The PDK used here is ASAP7 with modified .lib files: the timing, capacitance and power values were changed, while the .lef, .gds and wire RC files are unchanged. All results below are for the modified .lib, and differ from what the original PDK gives.

### src/rtl/add_sub_acc.sv
`default_nettype none
// ============================================================================
//  Module      : add_sub_acc
//  Description : Command-driven accumulator stage. Each accepted command adds
//                or subtracts an operand into a registered accumulator, or
//                clears it. Results are returned over a valid/ready handshake
//                with carry/no-borrow, signed overflow, a sticky overflow
//                flag and an add/sub operation counter.
//  Revision    : 1.0  initial release
// ============================================================================
module add_sub_acc #(
   parameter int WIDTH = 4,
   parameter int CNT_W = 8
) (
   input  logic             clk,
   input  logic             rst,
   input  logic             in_valid,
   output logic             in_ready,
   input  logic [WIDTH-1:0] in_data,
   input  logic             in_mode,
   input  logic             in_clr,
   output logic             out_valid,
   input  logic             out_ready,
   output logic [WIDTH-1:0] out_acc,
   output logic             out_carry,
   output logic             out_ovf,
   output logic             out_ovf_sticky,
   output logic [CNT_W-1:0] out_count
);

   typedef enum logic [1:0] {
      S_IDLE = 2'd0,
      S_EXEC = 2'd1,
      S_DONE = 2'd2
   } state_t;

   state_t             r_state;
   state_t             w_next;

   logic [WIDTH-1:0]   r_cmd_data;
   logic               r_cmd_mode;
   logic               r_cmd_clr;

   logic [WIDTH-1:0]   r_acc;
   logic               r_carry;
   logic               r_ovf;
   logic               r_sticky;
   logic [CNT_W-1:0]   r_count;

   logic               w_accept;
   logic [WIDTH-1:0]   w_b_eff;
   logic [WIDTH:0]     w_sum;
   logic               w_ovf;

   // Handshake decode is taken from registered state only; rst masks ready.
   assign in_ready  = (r_state == S_IDLE) & ~rst;
   assign out_valid = (r_state == S_DONE);
   assign w_accept  = in_valid & in_ready;

   // Subtraction is ACC + ~B + 1; the +1 enters as the carry-in term.
   assign w_b_eff = r_cmd_mode ? ~r_cmd_data : r_cmd_data;
   assign w_sum   = {1'b0, r_acc} + {1'b0, w_b_eff} + {{WIDTH{1'b0}}, r_cmd_mode};
   // Overflow: both addends share a sign and the result sign differs from it.
   assign w_ovf   = (r_acc[WIDTH-1] == w_b_eff[WIDTH-1]) &
                    (w_sum[WIDTH-1] != r_acc[WIDTH-1]);

   // State register.
   always_ff @(posedge clk or posedge rst) begin
      if (rst) r_state <= S_IDLE;
      else     r_state <= w_next;
   end

   // Next-state: accept in IDLE, one cycle of EXEC, hold DONE until consumed.
   always_comb begin
      w_next = r_state;
      case (r_state)
         S_IDLE:  if (w_accept)  w_next = S_EXEC;
         S_EXEC:                 w_next = S_DONE;
         S_DONE:  if (out_ready) w_next = S_IDLE;
         default:                w_next = S_IDLE;
      endcase
   end

   // Command register: operands captured only on the accepting edge.
   always_ff @(posedge clk or posedge rst) begin
      if (rst) begin
         r_cmd_data <= '0;
         r_cmd_mode <= 1'b0;
         r_cmd_clr  <= 1'b0;
      end else if (w_accept) begin
         r_cmd_data <= in_data;
         r_cmd_mode <= in_mode;
         r_cmd_clr  <= in_clr;
      end
   end

   // Accumulator, flags and counter update at the EXEC -> DONE edge.
   always_ff @(posedge clk or posedge rst) begin
      if (rst) begin
         r_acc    <= '0;
         r_carry  <= 1'b0;
         r_ovf    <= 1'b0;
         r_sticky <= 1'b0;
         r_count  <= '0;
      end else if (r_state == S_EXEC) begin
         if (r_cmd_clr) begin
            r_acc    <= '0;
            r_carry  <= 1'b0;
            r_ovf    <= 1'b0;
            r_sticky <= 1'b0;
            r_count  <= '0;
         end else begin
            r_acc    <= w_sum[WIDTH-1:0];
            r_carry  <= w_sum[WIDTH];
            r_ovf    <= w_ovf;
            r_sticky <= r_sticky | w_ovf;
            r_count  <= r_count + {{(CNT_W-1){1'b0}}, 1'b1};
         end
      end
   end

   assign out_acc        = r_acc;
   assign out_carry      = r_carry;
   assign out_ovf        = r_ovf;
   assign out_ovf_sticky = r_sticky;
   assign out_count      = r_count;

endmodule
`default_nettype wire

### config.mk
export PLATFORM = asap7
export DESIGN_NAME = add_sub_acc
export DESIGN_NICKNAME = d
export VERILOG_FILES = /design/src/rtl/add_sub_acc.sv
export SDC_FILE = /design/constraint.sdc
export NUM_CORES = 1
export LEC_CHECK = 0
export BUFFER_PORTS_ARGS = -buffer_cell BUFx2_ASAP7_75t_R
export CAP_MARGIN = 0
export CORE_MARGIN = 1.2
export CORE_UTILIZATION = 52
export CORNER = TC
export DETAILED_ROUTE_END_ITERATION = 12
export PLACE_DENSITY = 0.76
export SYNTH_ARGS = -nofsm -noshare
export SYNTH_HDL_FRONTEND = slang
export SYNTH_SLANG_ARGS = --single-unit
export TC_NLDM_LIB_FILES = /design/modified/asap7sc7p5t_AO_RVT_TT_nldm_211120.lib /design/modified/asap7sc7p5t_INVBUF_RVT_TT_nldm_220122.lib /design/modified/asap7sc7p5t_OA_RVT_TT_nldm_211120.lib /design/modified/asap7sc7p5t_SIMPLE_RVT_TT_nldm_211120.lib /design/modified/asap7sc7p5t_SEQ_RVT_TT_nldm_220123.lib
export TNS_END_PERCENT = 20
### constraint.sdc
# times in ps, capacitances in fF
create_clock -name clk -period 630 [get_ports clk]
set_clock_uncertainty 10 [all_clocks]
set_input_delay 126 -clock clk [delete_from_list [all_inputs] [get_ports clk]]
set_output_delay 126 -clock clk [all_outputs]
set_load 5 [all_outputs]
### asap7_excerpts/config.mk
# Excerpt of asap7/config.mk
# The design's config.mk overrides what is set with ?=.
export DONT_USE_CELLS          = *x1p*_ASAP7* *xp*_ASAP7*
export DONT_USE_CELLS          += SDF* ICG*
export IO_PLACER_H             ?= M4
export IO_PLACER_V             ?= M5
export PLACE_DENSITY ?= 0.60
export MIN_ROUTING_LAYER       ?= M2
export MIN_CLK_ROUTING_LAYER   ?= M4
export MAX_ROUTING_LAYER       ?= M7
### asap7_excerpts/tech.lef
# Excerpt of asap7/lef/asap7_tech_1x_201209.lef
LAYER M2
  TYPE ROUTING ;
  DIRECTION HORIZONTAL ;
  WIDTH 0.018 ;
  PITCH 0.045 0.036 ;
END M2
LAYER M3
  TYPE ROUTING ;
  DIRECTION VERTICAL ;
  PITCH 0.036 ;
  WIDTH 0.018 ;
END M3
LAYER M4
  TYPE ROUTING ;
  DIRECTION HORIZONTAL ;
  PITCH 0.048 ;
  WIDTH 0.024 ;
END M4
LAYER M5
  TYPE ROUTING ;
  DIRECTION VERTICAL ;
  PITCH 0.048 ;
  WIDTH 0.024 ;
END M5
LAYER M6
  TYPE ROUTING ;
  DIRECTION HORIZONTAL ;
  PITCH 0.064 ;
  WIDTH 0.032 ;
END M6
LAYER M7
  TYPE ROUTING ;
  DIRECTION VERTICAL ;
  PITCH 0.064 ;
  WIDTH 0.032 ;
  TYPE ROUTING ;
  DIRECTION VERTICAL ;
END M7
# Excerpt of asap7/lef/asap7sc7p5t_28_R_1x_220121a.lef
SITE asap7sc7p5t
  CLASS CORE ;
  SIZE 0.054 BY 0.270 ;
END asap7sc7p5t
### asap7_excerpts/setRC.tcl
# Excerpt of asap7/setRC.tcl
# kohm/um and fF/um, for estimates until the routed wires are extracted.
set_layer_rc -layer M2 -resistance 4.62311E-02 -capacitance 1.84542E-01
set_layer_rc -layer M3 -resistance 3.63251E-02 -capacitance 1.53955E-01
set_layer_rc -layer M4 -resistance 2.03083E-02 -capacitance 1.89434E-01
set_layer_rc -layer M5 -resistance 1.93005E-02 -capacitance 1.71593E-01
set_layer_rc -layer M6 -resistance 1.18619E-02 -capacitance 1.76146E-01
set_layer_rc -layer M7 -resistance 1.25311E-02 -capacitance 1.47030E-01
set_wire_rc -signal -resistance 3.23151E-02 -capacitance 1.73323E-01
set_wire_rc -clock -resistance 5.13971E-02 -capacitance 1.44549E-01
### asap7_excerpts/modified/cells.lib
/* Modified .lib (not the original ASAP7 values) */
/* An excerpt, not the whole library; the values are the modified ones that the flow read. It holds,
   for a selection of cell families, the type with the most total area after synthesis of the first
   run. Some cells of the worst setup path after layout of the first run are included. Some of that
   path's arcs have their delay table, with only the index points near the path's slews and loads.
   Where several tables fit an arc's edges, the slowest sets its delay; tables that set no delay on
   this path are left out. Further tables are examples, with their first few index points only. All
   files have the units and conditions of the first. Everything else is left out. */
/* /design/modified/asap7sc7p5t_AO_RVT_TT_nldm_211120.lib (modified) */
library (asap7sc7p5t_AO_RVT_TT_nldm_211120) {
  delay_model : table_lookup;
  capacitive_load_unit (1,ff);
  leakage_power_unit : "1pW";
  time_unit : "1ps";
  voltage_unit : "1V";
  nom_voltage : 0.7;
  lu_table_template (delay_template_7x7_x1) {
    variable_1 : input_net_transition;
    variable_2 : total_output_net_capacitance;
  }
  power_lut_template (power_template_7x7_x1) {
    variable_1 : input_transition_time;
    variable_2 : total_output_net_capacitance;
  }
  cell (AO21x1_ASAP7_75t_R) {
    area : 0.08748;
    leakage_power () {
      value : 88.5731;
    }
    pin (Y) {
      direction : output;
      function : "(A1 * A2) + (B)";
      timing () {
        related_pin : "A1";
        timing_sense : positive_unate;
        timing_type : combinational;
        cell_rise (delay_template_7x7_x1) {
          index_1 ("5, 10");
          index_2 ("0.72, 1.44");
          values ( \
            "19.6893, 23.5539", \
            "20.9976, 24.8603" \
          );
        }
      }
      internal_power () {
        related_pin : "B";
        when : "(!A1 * !A2)";
        rise_power (power_template_7x7_x1) {
          index_1 ("5, 10, 20");
          index_2 ("0.72, 1.44, 2.88");
          values ( \
            "0.116233, 0.120895, 0.124712", \
            "0.111449, 0.115848, 0.119805", \
            "0.106761, 0.110469, 0.115462" \
          );
        }
      }
    }
    pin (A1) {
      direction : input;
      capacitance : 0.561585;
    }
    pin (A2) {
      direction : input;
      capacitance : 0.57572;
    }
    pin (B) {
      direction : input;
      capacitance : 0.576444;
    }
  }
}
/* /design/modified/asap7sc7p5t_INVBUF_RVT_TT_nldm_220122.lib (modified) */
library (asap7sc7p5t_INVBUF_RVT_TT_nldm_211120) {
  lu_table_template (delay_template_7x7_x1) {
    variable_1 : input_net_transition;
    variable_2 : total_output_net_capacitance;
  }
  cell (BUFx2_ASAP7_75t_R) {
    area : 0.0729;
    leakage_power () {
      value : 110.505;
    }
    pin (Y) {
      direction : output;
      function : "A";
      timing () {
        related_pin : "A";
        timing_sense : positive_unate;
        timing_type : combinational;
        cell_rise (delay_template_7x7_x1) {
          index_1 ("5, 10, 20");
          index_2 ("1.44, 2.88");
          values ( \
            "29.822, 35.6608", \
            "32.9525, 38.6685", \
            "38.6414, 44.3961" \
          );
        }
      }
    }
    pin (A) {
      direction : input;
      capacitance : 0.614421;
    }
  }
  cell (INVx1_ASAP7_75t_R) {
    area : 0.04374;
    leakage_power () {
      value : 25.0678;
    }
    pin (Y) {
      direction : output;
      function : "!A";
      timing () {
        related_pin : "A";
        timing_sense : negative_unate;
        timing_type : combinational;
        cell_rise (delay_template_7x7_x1) {
          index_1 ("5, 10");
          index_2 ("0.72, 1.44");
          values ( \
            "10.0844, 14.3682", \
            "12.7011, 16.9592" \
          );
        }
      }
    }
    pin (A) {
      direction : input;
      capacitance : 0.570334;
    }
  }
}
/* /design/modified/asap7sc7p5t_OA_RVT_TT_nldm_211120.lib (modified) */
library (asap7sc7p5t_OA_RVT_TT_nldm_211120) {
  lu_table_template (delay_template_7x7_x1) {
    variable_1 : input_net_transition;
    variable_2 : total_output_net_capacitance;
  }
  power_lut_template (power_template_7x7_x1) {
    variable_1 : input_transition_time;
    variable_2 : total_output_net_capacitance;
  }
  cell (OA211x2_ASAP7_75t_R) {
    area : 0.11664;
    pin (Y) {
      direction : output;
      function : "(A1 * B * C) + (A2 * B * C)";
      timing () {
        related_pin : "C";
        timing_sense : positive_unate;
        timing_type : combinational;
        when : "(A1 * A2 * B)";
        cell_fall (delay_template_7x7_x1) {
          index_1 ("5, 10, 20");
          index_2 ("1.44, 2.88, 5.76");
          values ( \
            "64.7601, 71.8562, 83.1525", \
            "67.6338, 74.7712, 86.0414", \
            "73.682, 80.8117, 92.0295" \
          );
        }
      }
    }
    pin (A1) {
      direction : input;
      capacitance : 0.42464;
    }
    pin (A2) {
      direction : input;
      capacitance : 0.44971;
    }
    pin (B) {
      direction : input;
      capacitance : 0.342616;
    }
    pin (C) {
      direction : input;
      capacitance : 0.351875;
    }
  }
  cell (OA21x2_ASAP7_75t_R) {
    area : 0.10206;
    leakage_power () {
      value : 78.2417;
    }
    pin (Y) {
      direction : output;
      function : "(A1 * B) + (A2 * B)";
      timing () {
        related_pin : "B";
        timing_sense : positive_unate;
        timing_type : combinational;
        when : "(A1 * !A2)";
        cell_fall (delay_template_7x7_x1) {
          index_1 ("10, 20");
          index_2 ("1.44, 2.88");
          values ( \
            "32.7427, 37.9663", \
            "39.0381, 44.2617" \
          );
        }
      }
      internal_power () {
        related_pin : "B";
        when : "(!A1 * A2)";
        rise_power (power_template_7x7_x1) {
          index_1 ("5, 10, 20");
          index_2 ("1.44, 2.88");
          values ( \
            "0.202526, 0.212313", \
            "0.198208, 0.2077", \
            "0.193329, 0.197723" \
          );
        }
      }
    }
    pin (A1) {
      direction : input;
      capacitance : 0.482575;
    }
    pin (A2) {
      direction : input;
      capacitance : 0.508855;
    }
    pin (B) {
      direction : input;
      capacitance : 0.498209;
    }
  }
  cell (OAI22x1_ASAP7_75t_R) {
    area : 0.1458;
    pin (Y) {
      direction : output;
      function : "(!A1 * !A2) + (!B1 * !B2)";
      timing () {
        related_pin : "B2";
        timing_sense : negative_unate;
        timing_type : combinational;
        when : "(A1 * A2 * !B1)";
        cell_rise (delay_template_7x7_x1) {
          index_1 ("20, 40");
          index_2 ("0.72, 1.44");
          values ( \
            "29.5928, 34.6757", \
            "38.5156, 45.0352" \
          );
        }
      }
    }
    pin (A1) {
      direction : input;
      capacitance : 0.931135;
    }
    pin (A2) {
      direction : input;
      capacitance : 1.05113;
    }
    pin (B1) {
      direction : input;
      capacitance : 0.851511;
    }
    pin (B2) {
      direction : input;
      capacitance : 0.975957;
    }
  }
}
/* /design/modified/asap7sc7p5t_SIMPLE_RVT_TT_nldm_211120.lib (modified) */
library (asap7sc7p5t_SIMPLE_RVT_TT_nldm_211120) {
  lu_table_template (delay_template_7x7_x1) {
    variable_1 : input_net_transition;
    variable_2 : total_output_net_capacitance;
  }
  cell (AND3x1_ASAP7_75t_R) {
    area : 0.08748;
    leakage_power () {
      value : 75.57;
    }
    pin (Y) {
      direction : output;
      function : "(A * B * C)";
      timing () {
        related_pin : "A";
        timing_sense : positive_unate;
        timing_type : combinational;
        cell_rise (delay_template_7x7_x1) {
          index_1 ("5, 10");
          index_2 ("0.72, 1.44");
          values ( \
            "31.7596, 37.2441", \
            "33.6386, 39.1916" \
          );
        }
      }
    }
    pin (A) {
      direction : input;
      capacitance : 0.648731;
    }
    pin (B) {
      direction : input;
      capacitance : 0.608317;
    }
    pin (C) {
      direction : input;
      capacitance : 0.607519;
    }
  }
  cell (MAJx2_ASAP7_75t_R) {
    area : 0.13122;
    leakage_power () {
      value : 153.38;
    }
    pin (Y) {
      direction : output;
      function : "(A * B) + (A * C) + (B * C)";
      timing () {
        related_pin : "A";
        timing_sense : positive_unate;
        timing_type : combinational;
        cell_rise (delay_template_7x7_x1) {
          index_1 ("5, 10");
          index_2 ("1.44, 2.88");
          values ( \
            "26.6039, 31.3247", \
            "28.4149, 33.1263" \
          );
        }
      }
    }
    pin (A) {
      direction : input;
      capacitance : 0.478094;
    }
    pin (B) {
      direction : input;
      capacitance : 0.902168;
    }
    pin (C) {
      direction : input;
      capacitance : 0.767208;
    }
  }
  cell (NAND2x1_ASAP7_75t_R) {
    area : 0.08748;
    leakage_power () {
      value : 43.793;
    }
    pin (Y) {
      direction : output;
      function : "(!A) + (!B)";
      timing () {
        related_pin : "A";
        timing_sense : negative_unate;
        timing_type : combinational;
        cell_rise (delay_template_7x7_x1) {
          index_1 ("5, 10");
          index_2 ("0.72, 1.44");
          values ( \
            "10.896, 14.0084", \
            "12.6971, 15.9117" \
          );
        }
      }
    }
    pin (A) {
      direction : input;
      capacitance : 1.00999;
    }
    pin (B) {
      direction : input;
      capacitance : 1.01014;
    }
  }
  cell (NOR2x1_ASAP7_75t_R) {
    area : 0.08748;
    leakage_power () {
      value : 37.7489;
    }
    pin (Y) {
      direction : output;
      function : "(!A * !B)";
      timing () {
        related_pin : "A";
        timing_sense : negative_unate;
        timing_type : combinational;
        cell_rise (delay_template_7x7_x1) {
          index_1 ("5, 10, 20");
          index_2 ("0.72, 1.44");
          values ( \
            "14.434, 18.7974", \
            "16.7724, 21.1703", \
            "20.4852, 25.3788" \
          );
        }
      }
    }
    pin (A) {
      direction : input;
      capacitance : 1.0314;
    }
    pin (B) {
      direction : input;
      capacitance : 1.0477;
    }
  }
  cell (OR3x1_ASAP7_75t_R) {
    area : 0.08748;
    leakage_power () {
      value : 70.1384;
    }
    pin (Y) {
      direction : output;
      function : "(A) + (B) + (C)";
      timing () {
        related_pin : "A";
        timing_sense : positive_unate;
        timing_type : combinational;
        cell_fall (delay_template_7x7_x1) {
          index_1 ("10, 20, 40, 80, 160, 320");
          index_2 ("0.72, 1.44, 2.88");
          values ( \
            "40.7141, 46.1796, 55.1795", \
            "45.077, 50.5292, 59.5182", \
            "53.3947, 58.9702, 68.0563", \
            "65.8104, 71.5184, 80.8614", \
            "83.6739, 89.7581, 99.3857", \
            "109.634, 116.385, 126.702" \
          );
        }
      }
    }
    pin (A) {
      direction : input;
      capacitance : 0.668405;
    }
    pin (B) {
      direction : input;
      capacitance : 0.62496;
    }
    pin (C) {
      direction : input;
      capacitance : 0.625283;
    }
  }
  cell (TIEHIx1_ASAP7_75t_R) {
    area : 0.04374;
    leakage_power () {
      value : 0.57871;
    }
    pin (H) {
      direction : output;
      function : "1";
    }
  }
  cell (XNOR2x2_ASAP7_75t_R) {
    area : 0.16038;
    leakage_power () {
      value : 177.403;
    }
    pin (Y) {
      direction : output;
      function : "(A * B) + (!A * !B)";
      timing () {
        related_pin : "A";
        timing_sense : positive_unate;
        timing_type : combinational;
        when : "B";
        cell_rise (delay_template_7x7_x1) {
          index_1 ("5, 10, 20");
          index_2 ("1.44, 2.88");
          values ( \
            "21.8972, 25.5927", \
            "23.0518, 26.7467", \
            "25.2998, 28.9825" \
          );
        }
      }
    }
    pin (A) {
      direction : input;
      capacitance : 0.904569;
    }
    pin (B) {
      direction : input;
      capacitance : 0.874524;
    }
  }
}
/* /design/modified/asap7sc7p5t_SEQ_RVT_TT_nldm_220123.lib (modified) */
library (asap7sc7p5t_SEQ_RVT_TT_nldm_220123) {
  lu_table_template (delay_template_7x7) {
    variable_1 : input_net_transition;
    variable_2 : total_output_net_capacitance;
  }
  power_lut_template (passive_power_template_7x1) {
    variable_1 : input_transition_time;
  }
  cell (DFFASRHQNx1_ASAP7_75t_R) {
    area : 0.37908;
    leakage_power () {
      value : 138.506;
    }
    pin (QN) {
      direction : output;
      function : "IQN";
      timing () {
        related_pin : "CLK";
        timing_sense : non_unate;
        timing_type : rising_edge;
        cell_fall (delay_template_7x7) {
          index_1 ("20, 40, 80");
          index_2 ("2.88, 5.76");
          values ( \
            "127.259, 150.898", \
            "137.234, 160.881", \
            "151.703, 175.356" \
          );
        }
      }
    }
    pin (CLK) {
      direction : input;
      capacitance : 0.379577;
      internal_power () {
        when : "(!D * !RESETN * !SETN * !QN)";
        rise_power (passive_power_template_7x1) {
          index_1 ("5, 10");
          values ( \
            "0.328427, 0.324853" \
          );
        }
      }
    }
    pin (D) {
      direction : input;
      capacitance : 0.460577;
    }
    pin (RESETN) {
      direction : input;
      capacitance : 0.606628;
    }
    pin (SETN) {
      direction : input;
      capacitance : 0.885149;
    }
    ff (IQN,IQNN) {
      clear : "!SETN";
      clocked_on : "CLK";
      next_state : "!D";
      preset : "!RESETN";
    }
  }
}
(results with the modified .lib)
* The excerpt's cells in the synthesized netlist of the first run
Instances and area:
- DFFASRHQNx1 | number 23, area 8.719 um^2
- AO21x1 | number 12, area 1.050 um^2
- OA21x2 | number 10, area 1.021 um^2
- INVx1 | number 22, area 0.962 um^2
- NAND2x1 | number 11, area 0.962 um^2
- XNOR2x2 | number 5, area 0.802 um^2
- OR3x1 | number 6, area 0.525 um^2
- OA211x2 | number 4, area 0.467 um^2
- NOR2x1 | number 5, area 0.437 um^2
- OAI22x1 | number 3, area 0.437 um^2
- AND3x1 | number 4, area 0.350 um^2
- BUFx2 | number 4, area 0.292 um^2
- MAJx2 | number 2, area 0.262 um^2
- TIEHIx1 | number 1, area 0.044 um^2
- other types (13) | number 20, area 2.552 um^2
- total | number 132, area 18.881 um^2

* Cell delays on the worst setup path of the routed design of the first run
Loads are pin plus wire capacitance. Wire resistance can move a delay away from a plain table lookup.
Launch: kind reg2reg, launch clock arrival 87.2 ps
Arc by arc:
- DFFASRHQNx1 | timing arc CLK -> QN, edges rise -> fall, input wire delay 0.0 ps, slew at the input 60.7 ps, load capacitance 4.71 fF, cell delay 159.5 ps, output arrival 246.8 ps
- OR3x1 | timing arc A -> Y, edges fall -> fall, input wire delay 0.3 ps, slew at the input 92.5 ps, load capacitance 0.57 fF, cell delay 67.4 ps, output arrival 314.4 ps
- OA21x2 | timing arc B -> Y, edges fall -> fall, input wire delay 0.0 ps, slew at the input 19.4 ps, load capacitance 0.41 fF, cell delay 34.9 ps, output arrival 349.4 ps
- OA211x2 | timing arc C -> Y, edges fall -> fall, input wire delay 0.0 ps, slew at the input 15.2 ps, load capacitance 2.82 fF, cell delay 77.5 ps, output arrival 426.9 ps
- OR3x1 | timing arc A -> Y, edges fall -> fall, input wire delay 0.2 ps, slew at the input 35.4 ps, load capacitance 2.82 fF, cell delay 65.6 ps, output arrival 492.7 ps
- OA22x2 | timing arc B1 -> Y, edges fall -> fall, input wire delay 0.1 ps, slew at the input 40.5 ps, load capacitance 2.06 fF, cell delay 64.1 ps, output arrival 556.9 ps
- OAI22x1 | timing arc B2 -> Y, edges fall -> rise, input wire delay 0.2 ps, slew at the input 28.3 ps, load capacitance 0.56 fF, cell delay 32.1 ps, output arrival 589.2 ps
At the end point: arrival time 589.2 ps, required time 681.2 ps, slack 92.0 ps

(results with the modified .lib)
==> impl_metrics.ini, run 1 <==
[outcome]
status = finished, final reports clean

[cts]
cts_max_path_buffers = 2
numCtsBuffers = 3
clock-sinks = 23
clk_pin_slew_ps = 61
cts_resized = 0
cts_tree = done
cts-htree-levels = 1
cts_root_buf = BUFx2
cts_setup_buffers = 0
clk_latency_ps = 87
cts_hold_buf = 0

[floorplan]
core_um2 = 33.68
start_util = 0.5606
die_y_um = 8.425
ios = 27
rows = 21
die_x_um = 8.425
die-area_um2 = 70.98

[layout]
finish.utilization = 0.6814
fill_cells = 165
fin_cells = 222
final_nets = 192
area_growth_pct = 21.54
stdcell_area_um2 = 22.95
antennaDiodeCount = 0
drive_above_1_share = 0.3333

[drt]
firstDrtPassIters = 3
drtIter0Drc = 32
vias = 1268
wl_um = 316
routed-wl-m4_um = 28
via_per_inst = 5.712
ant_nets = 0
wl_m3_um = 158
wl_per_cell_um = 1.423
wl_m2_um = 119
drc = 0

[placed_design]
port_buffers = 26
place_inst = 218
place.gp.congestion = 0.4809
placed_area_um2 = 22.61
dp_hpwl_um = 245
place_ws_ps = 103.0

[synthesis]
async_flop_share = 1.000
synthDistinctLibCells = 27
synthCells = 132
ys_ff_latch = 23
synth_area_per_cell_um2 = 0.1430
syn_area_um2 = 18.88
ys.flop_type = DFFASRHQNx1
yosys_warnings = 1
ys_seq_area_frac = 0.4618

[power_and_ir_drop]
p_leak_nw = 9.194
powerDensity_nw_per_um2 = 8214
p_sw_frac = 0.3825
design_power_total_mw = 0.1885
cell_internal_pwr_mw = 0.1164
power_frac_clock = 0.121
ir_drop_v = 0.001613
p_sw_mw = 0.07209
pwr-share-comb = 0.494
p_seq_frac = 0.385

[worst_setup_path]
cp_max_fo = 5
worstReg2RegEnd = out_ovf
required_ps = 681
reg2reg_depth = 6
rr_startpoint = r_cmd_data[1]
crit_type = reg2reg
worst_setup_path_start_kind = register
reg2reg_slack_ps = 92
crit_arrival_ps = 589
cp-end-kind = register
startpoint = r_cmd_data[1]

[global_route]
grt_max_degree = 24
grt_pass1_wl_um = 548
grt_pass1_vias = 1256
grt_usage = 0.06050
gr-total-overflow = 0

[job]
maxCapViolCount = 0

[timing]
tightestPinTransition_ps = 201.8
slew-limit-headroom = 0.3693
final_max_slew_viol_count = 0
final_hold_viol_count = 0
period_needed_ps = 538.0
rsz0062_at_grt = no
setup_ws_ps = 91.96
setup_violations = 0
max_clock_freq_ghz = 1.859
period_share = 0.8540
final.setup.tns_ps = 0
worst_hold_slack_ps = 42.54

[worst_hold_path]
min_to = r_state[1]
worstHoldPathCells = 3
hold_path_class = in2reg
hold_start = out_ready
cell usage in the layout (no fill, tap or decap), types with 2 or more instances in the layout:
master        n
BUFx2        29
DFFASRHQNx1  23
TIEHIx1      23
INVx1        22
AO21x1       12
NAND2x1      11
OA21x2       10
OR3x1         6
OAI21x1       6
XNOR2x2       5
NOR2x1        5
AND3x1        4
OA211x2       4
OAI22x1       3
AND4x1        2
XOR2x2        2
MAJx2         2
cell type report:
cell class / instances / area, um^2 / share of cell area
Clock buffer: 4 / 0.3353 / 0.01461
Inverter: 23 / 1.021 / 0.04447
Timing Repair Buffer: 27 / 1.983 / 0.08640
Multi-Input combinational cell: 80 / 8.661 / 0.3774
Tap cell: 42 / 1.225 / 0.05337
Sequential cell: 23 / 8.719 / 0.3799
Tie cell: 23 / 1.006 / 0.04384
cell usage after synthesis, types with 2 or more instances:
cell         instances  area (um^2)
BUFx2                4       0.2916
AND3x1               4       0.3499
OAI21x1              6       0.6998
AND4x1               2       0.2041
XOR2x2               2       0.3208
OAI22x1              3       0.4374
XNOR2x2              5       0.8019
OA21x2              10        1.021
NAND2x1             11       0.9623
MAJx2                2       0.2624
AO21x1              12        1.050
OA211x2              4       0.4666
DFFASRHQNx1         23        8.719
INVx1               22       0.9623
OR3x1                6       0.5249
NOR2x1               5       0.4374
worst max-delay path: stages, from the launching register on:
cell	delay, ps
DFFASRHQNx1	160
OR3x1	67
OA21x2	35
OA211x2	77
OR3x1	66
OA22x2	64
OAI22x1	32
worst max path at each step:
stage,to,slack (ps),depth (start not counted)
finish,out_ovf,92,6
CTS,out_ovf,93,6
global route,out_ovf,80,6
global placement,out_ovf_sticky,110,6
detailed placement,out_ovf_sticky,103,6
floorplan,out_ovf,117,6
registers in the layout, indices dropped and copies added, names as in the netlist:
| register | cells |
|---|---|
| r_cmd_data | 4 |
| out_ovf_sticky | 1 |
| r_cmd_mode | 1 |
| out_carry | 1 |
| out_ovf | 1 |
| r_cmd_clr | 1 |
| r_state | 2 |
| out_count | 8 |
| out_acc | 4 |
routing by layer:
layer	up-vias	part of all wire	track usage
M7	-	0	0
M4	14	0.089	0.02564
M6	0	0	0
M1	506	-	-
M3	60	0.50	0.1267
M2	688	0.38	0.1260
M5	0	0.028	0.01805
power groups by stage:
stage | combinational [mW] | sequential [mW] | clock, mW
global route | 0.0981 | 0.0737 | 0.0248
CTS | 0.0935 | 0.0727 | 0.0235
global placement | 0.0925 | 0.0740 | 0
detailed placement | 0.0933 | 0.0744 | 0
floorplan | 0.0783 | 0.0715 | 0
finish | 0.0932 | 0.0726 | 0.0228
cells by family after synthesis:
kind of cell	Yosys count	synth area share
AO/OA/AOI/OAI	39	0.2278
XOR/XNOR	7	0.05946
adder cells (fa/ha/maj)	3	0.02471
buffers and inverters	28	0.07722
flip-flops	23	0.4618
other	1	0.002317
AND/OR/NAND/NOR	31	0.1467
No activity file was read; power rests on OpenSTA's default activity.
==> inputs of run 2 (changes only) <==
--- a/config.mk
+++ b/config.mk
@@ -8,10 +8,10 @@
 export BUFFER_PORTS_ARGS = -buffer_cell BUFx2_ASAP7_75t_R
 export CAP_MARGIN = 0
 export CORE_MARGIN = 1.2
-export CORE_UTILIZATION = 52
+export CORE_UTILIZATION = 50
 export CORNER = TC
 export DETAILED_ROUTE_END_ITERATION = 12
-export PLACE_DENSITY = 0.76
+export PLACE_DENSITY = 0.77
 export SYNTH_ARGS = -nofsm -noshare
 export SYNTH_HDL_FRONTEND = slang
 export SYNTH_SLANG_ARGS = --single-unit
==> constraint.sdc (replaced) <==
# times in ps, capacitances in fF
create_clock -name clk -period 490 [get_ports clk]
set_clock_uncertainty 10 [all_clocks]
set_input_delay 98 -clock clk [delete_from_list [all_inputs] [get_ports clk]]
set_output_delay 98 -clock clk [all_outputs]
set_load 5 [all_outputs]
(results with the modified .lib)
==> run 2 against run 1 <==
Compared with the run above: the run now ends with negative setup slack unresolved; global-route usage up 0.053 points; worst setup slack lost 100 ps; sequential power rose by 23%; sequential share of layout area fell by 2.6 points; flip-flop and latch count is the same; register-to-register slack got worse by 100 ps; clock power increased by 29%; critical path depth is 1 higher; critical path type unchanged; highest routed layer unchanged.
==> impl_metrics.ini, run 2 (synthesized netlist as in run 1, its figures left out) <==
[timing]
rsz0062_at_grt = yes
max_clock_freq_ghz = 1.990
period_share = 1.026
final.setup.tns_ps = -24.21
period_needed_ps = 502.6
setup_ws_ps = -12.62
setup_violations = 3
slew-limit-headroom = 0.5339
tightestPinTransition_ps = 149.2
worst_hold_slack_ps = 15.24
final_hold_viol_count = 0
final_max_slew_viol_count = 0

[worst_setup_path]
required_ps = 542
crit_path_cell_trace = BUFx3 > NAND2x1 > OA21x2 > OA211x2 > OR3x1 > OA22x2 > OAI22x1
worst_setup_path_start_kind = register
crit_type = reg2reg
cp_max_fo = 3
reg2reg_slack_ps = -13
critPathSlowestCell = DFFASRHQNx1
critPathMaxStageDelay_ps = 134
reg2reg_depth = 7
crit_arrival_ps = 555
worstReg2RegEnd = out_ovf
cp-end-kind = register
rr_startpoint = r_cmd_data[2]

[global_route]
grt_usage = 0.06102
gr-total-overflow = 0
grt_max_degree = 24
grt_pass1_wl_um = 557
grt_pass1_vias = 1342

[layout]
fill_cells = 203
area_growth_pct = 30.43
final_nets = 209
final_common_cell = BUFx2
regArea_um2 = 8.719
multi_input_area_um2 = 8.675
largest_reg_flops = 8
drive_above_1_share = 0.4010
final_cell_mix = 28 x BUFx2, 23 x DFFASRHQNx1, 23 x TIEHIx1
antennaDiodeCount = 0

[drt]
vias = 1381
drc = 0
drtIter0Drc = 37
wl_um = 335
ant_nets = 0
firstDrtPassIters = 4
via_per_inst = 5.730
wl_per_cell_um = 1.390

[power_and_ir_drop]
powerDensity_nw_per_um2 = 10990
design_power_total_mw = 0.2705
ir_drop_v = 0.003164
p_leak_nw = 11.14

[floorplan]
ios = 27
die_y_um = 8.545
die-area_um2 = 73.02
die_x_um = 8.545
start_util = 0.5209
rows = 22
core_um2 = 36.25

[cts]
clk_pin_slew_ps = 61
cts_hold_buf = 0
numCtsBuffers = 3
clk_latency_ps = 88
cts-htree-levels = 1
cts_tree = done
cts_root_buf = BUFx2
clock-sinks = 23
cts_max_path_buffers = 2

[worst_hold_path]
min_to = r_state[1]
hold_path_class = in2reg
worstHoldPathCells = 3
hold_start = out_ready

[placed_design]
place_ws_ps = -4.607
port_buffers = 26
dp_hpwl_um = 269.8
place.gp.congestion = 0.4772

[job]
maxCapViolCount = 0

[outcome]
violations = negative setup slack
status = complete, but fails checks
-- run 2: per-layer routing --
layer / up-vias / GRT usage / routed length (um)
M1: 540 / - / -
M2: 763 / 0.1168 / 116
M3: 64 / 0.1358 / 175
M4: 14 / 0.02525 / 33
M5: 0 / 0.01902 / 9
M6: 0 / 0 / 0
M7: - / 0 / 0
-- run 2: report_power, final --
group / internal (mW) / switching, mW / total [mW]
registers: 0.0759 / 0.0134 / 0.0893
logic: 0.0821 / 0.0698 / 0.152
clock network: 0.0140 / 0.0154 / 0.0294
total: 0.172 / 0.0985 / 0.271
-- run 2: cell type report --
class / instances / area share
Clock buffer: 4 / 0.01362
Inverter: 23 / 0.04204
Multi-Input combinational cell: 80 / 0.3523
Sequential cell: 23 / 0.3541
Tap cell: 44 / 0.05210
Tie cell: 23 / 0.04085
Timing Repair Buffer: 44 / 0.1451
-- run 2: worst max-delay path by stage --
| stage | startpoint | endpoint | slack, ps | cells past startpoint |
|---|---|---|---|---|
| after CTS | r_cmd_data[2] | out_ovf | -14 | 7 |
| final | r_cmd_data[2] | out_ovf | -13 | 7 |
| after detailed placement | r_cmd_data[2] | out_ovf_sticky | -5 | 7 |
| after global routing | r_cmd_data[2] | out_ovf | -25 | 7 |
| after floorplan | r_cmd_data[1] | out_ovf | -17 | 6 |
| after global placement | r_cmd_data[1] | out_ovf_sticky | 4 | 7 |
-- run 2: repair_timing --
item | in CTS | in global routing
endpoints found under the setup margin | 4 | 4
setup buffers | 3 | 2
pin swaps | 3 | 3
gates resized for setup | 3 | 0
gates cloned | 0 | 0
-- run 2: critical path, delay by kind of cell (launching register included) --
| kind | cells | cell delay, ps |
|---|---|---|
| AND/OR/NAND/NOR | 2 | 69 |
| buffers and inverters | 1 | 56 |
| flip-flops | 1 | 134 |
| AO/OA/AOI/OAI | 4 | 207 |
-- run 2: stage by stage --
step / instances / utilization / instance area, um^2
floorplan: 154 / - / 19.86
global placement: 232 / 0.6565 / 23.79
detailed placement: 232 / 0.6565 / 23.79
CTS: 239 / 0.6746 / 24.45
global route: 241 / 0.6794 / 24.63
finish: 241 / 0.6794 / 24.63
==> inputs of run 3 (changes only) <==
--- a/config.mk
+++ b/config.mk
@@ -5,7 +5,7 @@
 export SDC_FILE = /design/constraint.sdc
 export NUM_CORES = 1
 export LEC_CHECK = 0
-export BUFFER_PORTS_ARGS = -buffer_cell BUFx2_ASAP7_75t_R
+export BUFFER_PORTS_ARGS = -buffer_cell BUFx4_ASAP7_75t_R
 export CAP_MARGIN = 0
 export CORE_MARGIN = 1.2
 export CORE_UTILIZATION = 50
(results with the modified .lib)
==> run 3 against run 2 <==
Compared with the run above: the run still ends with negative setup slack unresolved; flip-flop and latch count is the same; design area grew 3.8%; combinational power grew 6%; routed wire length grew 4.8%; maximum frequency shrank 1.4%; sequential power is essentially flat; worst setup slack lost 6.9 ps; first-iteration DRC count shrank 30%; clock power is essentially flat; register-to-register slack lost 7 ps; global-route usage grew 0.59 points; sequential share of layout area shrank 1.3 points; critical endpoint unchanged; largest power group unchanged.
==> impl_metrics.ini, run 3 (synthesized netlist as in run 1, its figures left out) <==
[worst_setup_path]
critPathSlowestCell = DFFASRHQNx1
cp_max_fo = 3
critPathMaxStageDelay_ps = 136
cp.buffers_inverters = 1
cp_top_family = compound AO/OA/AOI/OAI gates
required_ps = 540
worst_setup_path_start_kind = register
crit_path_cell_trace = BUFx3 > NAND2x1 > OA21x2 > OA211x2 > OR3x1 > OA22x2 > OAI22x1
crit_type = reg2reg
cp-end-kind = register
crit_arrival_ps = 560

[cts]
clk_latency_ps = 87
cts_tree = done
cts_root_buf = BUFx2
cts-htree-levels = 1
clk_pin_slew_ps = 61
cts_hold_buf = 0
clock-sinks = 23
cts_max_path_buffers = 2
numCtsBuffers = 3

[drt]
ant_nets = 0
drc = 0
wl_m3_um = 184
via_per_inst = 5.801
wl_m2_um = 125
wl_um = 351
routed-wl-m4_um = 31
drtIter0Drc = 26
firstDrtPassIters = 2
wl_per_cell_um = 1.456
vias = 1398

[timing]
final_max_slew_viol_count = 0
setup_violations = 3
tightestPinTransition_ps = 154.1
final.setup.tns_ps = -40.54
max_clock_freq_ghz = 1.963
final_hold_viol_count = 0
period_share = 1.040
setup_ws_ps = -19.54
rsz0062_at_grt = yes
period_needed_ps = 509.5
worst_hold_slack_ps = 27.23
slew-limit-headroom = 0.5185

[power_and_ir_drop]
ir_drop_v = 0.002712
pwr-share-comb = 0.576
p_seq_frac = 0.320
power_frac_clock = 0.104
p_leak_nw = 12.94
cell_internal_pwr_mw = 0.1810
p_sw_frac = 0.3541
powerDensity_nw_per_um2 = 10960
design_power_total_mw = 0.2802
p_sw_mw = 0.09923

[layout]
largest_reg_flops = 8
final_common_cell = BUFx4
drive_above_1_share = 0.4112
finish.utilization = 0.7051
fill_cells = 211
area_growth_pct = 35.37
final_cell_mix = 24 x BUFx4, 23 x DFFASRHQNx1, 23 x TIEHIx1
final_nets = 209
fin_cells = 241
regArea_um2 = 8.719
antennaDiodeCount = 0
multi_input_area_um2 = 8.733

[floorplan]
ios = 27
rows = 22
die_y_um = 8.545
start_util = 0.5209
die_x_um = 8.545
die-area_um2 = 73.02
core_um2 = 36.25

[placed_design]
dp_hpwl_um = 283.4
place_inst = 234
place.gp.congestion = 0.4769
port_buffers = 26

[global_route]
grt_use_m3 = 0.1471
grt_pass1_wl_um = 614
grt.m2_usage = 0.1352
gr-usage-m4 = 0.02231
busiest_layer = M3
gr-total-overflow = 0
grt_usage = 0.06688
grt_max_degree = 24
grt_pass1_vias = 1380

[outcome]
violations = negative setup slack
status = complete, but fails checks

[worst_hold_path]
hold_path_class = in2reg

[job]
maxCapViolCount = 0
run 3: area by class of cell:
class	instances	area share
well taps	44	0.05020
inverters	23	0.04107
multi-input cells	80	0.3417
flip-flops and latches	23	0.3411
clock buffers	4	0.01312
repair buffers	44	0.1734
tie cells	23	0.03936
run 3: worst min-delay path, stage by stage:
cell    delay [ps]
BUFx4           33
INVx1           12
AO21x1          25
run 3: repair_timing:
item,in CTS,in global routing
resized for setup,5,3
setup buffers,3,0
setup endpoints to repair,5,5
pin swaps,3,3
run 3: metal layers:
metal | part of all wire | vias up
M1 | - | 540
M2 | 0.36 | 764
M3 | 0.52 | 80
M4 | 0.088 | 14
M5 | 0.028 | 0
M6 | 0 | 0
M7 | 0 | -
run 3: worst paths after layout:
kind | to | startpoint | depth (start not counted) | slack, ps
max | out_ovf | r_cmd_data[1] | 7 | -20
min | r_state[1] | out_ready | 3 | 27
max reg2reg | out_ovf | r_cmd_data[1] | 7 | -20
min reg2reg | out_carry | out_carry | 1 | 91
max in group asynchronous | out_acc[2] | rst | 3 | 375
min in group asynchronous | out_count[4] | rst | 3 | 53
run 3: power by group through the flow:
stage	Sequential, mW	Clock (mW)	Combinational (mW)
finish	0.0896	0.0293	0.161
global route	0.0909	0.0314	0.168
CTS	0.0897	0.0294	0.161
detailed placement	0.0918	0	0.155
global placement	0.0913	0	0.152
floorplan	0.0921	0	0.101
run 3: stage by stage:
step                instance area (um^2)  setup WS [ps]
finish                             25.56         -19.54
global route                       25.56         -30.68
CTS                                25.41         -16.68
detailed placement                 24.73         -5.282
global placement                   24.73          6.648
floorplan                          19.86         -17.23
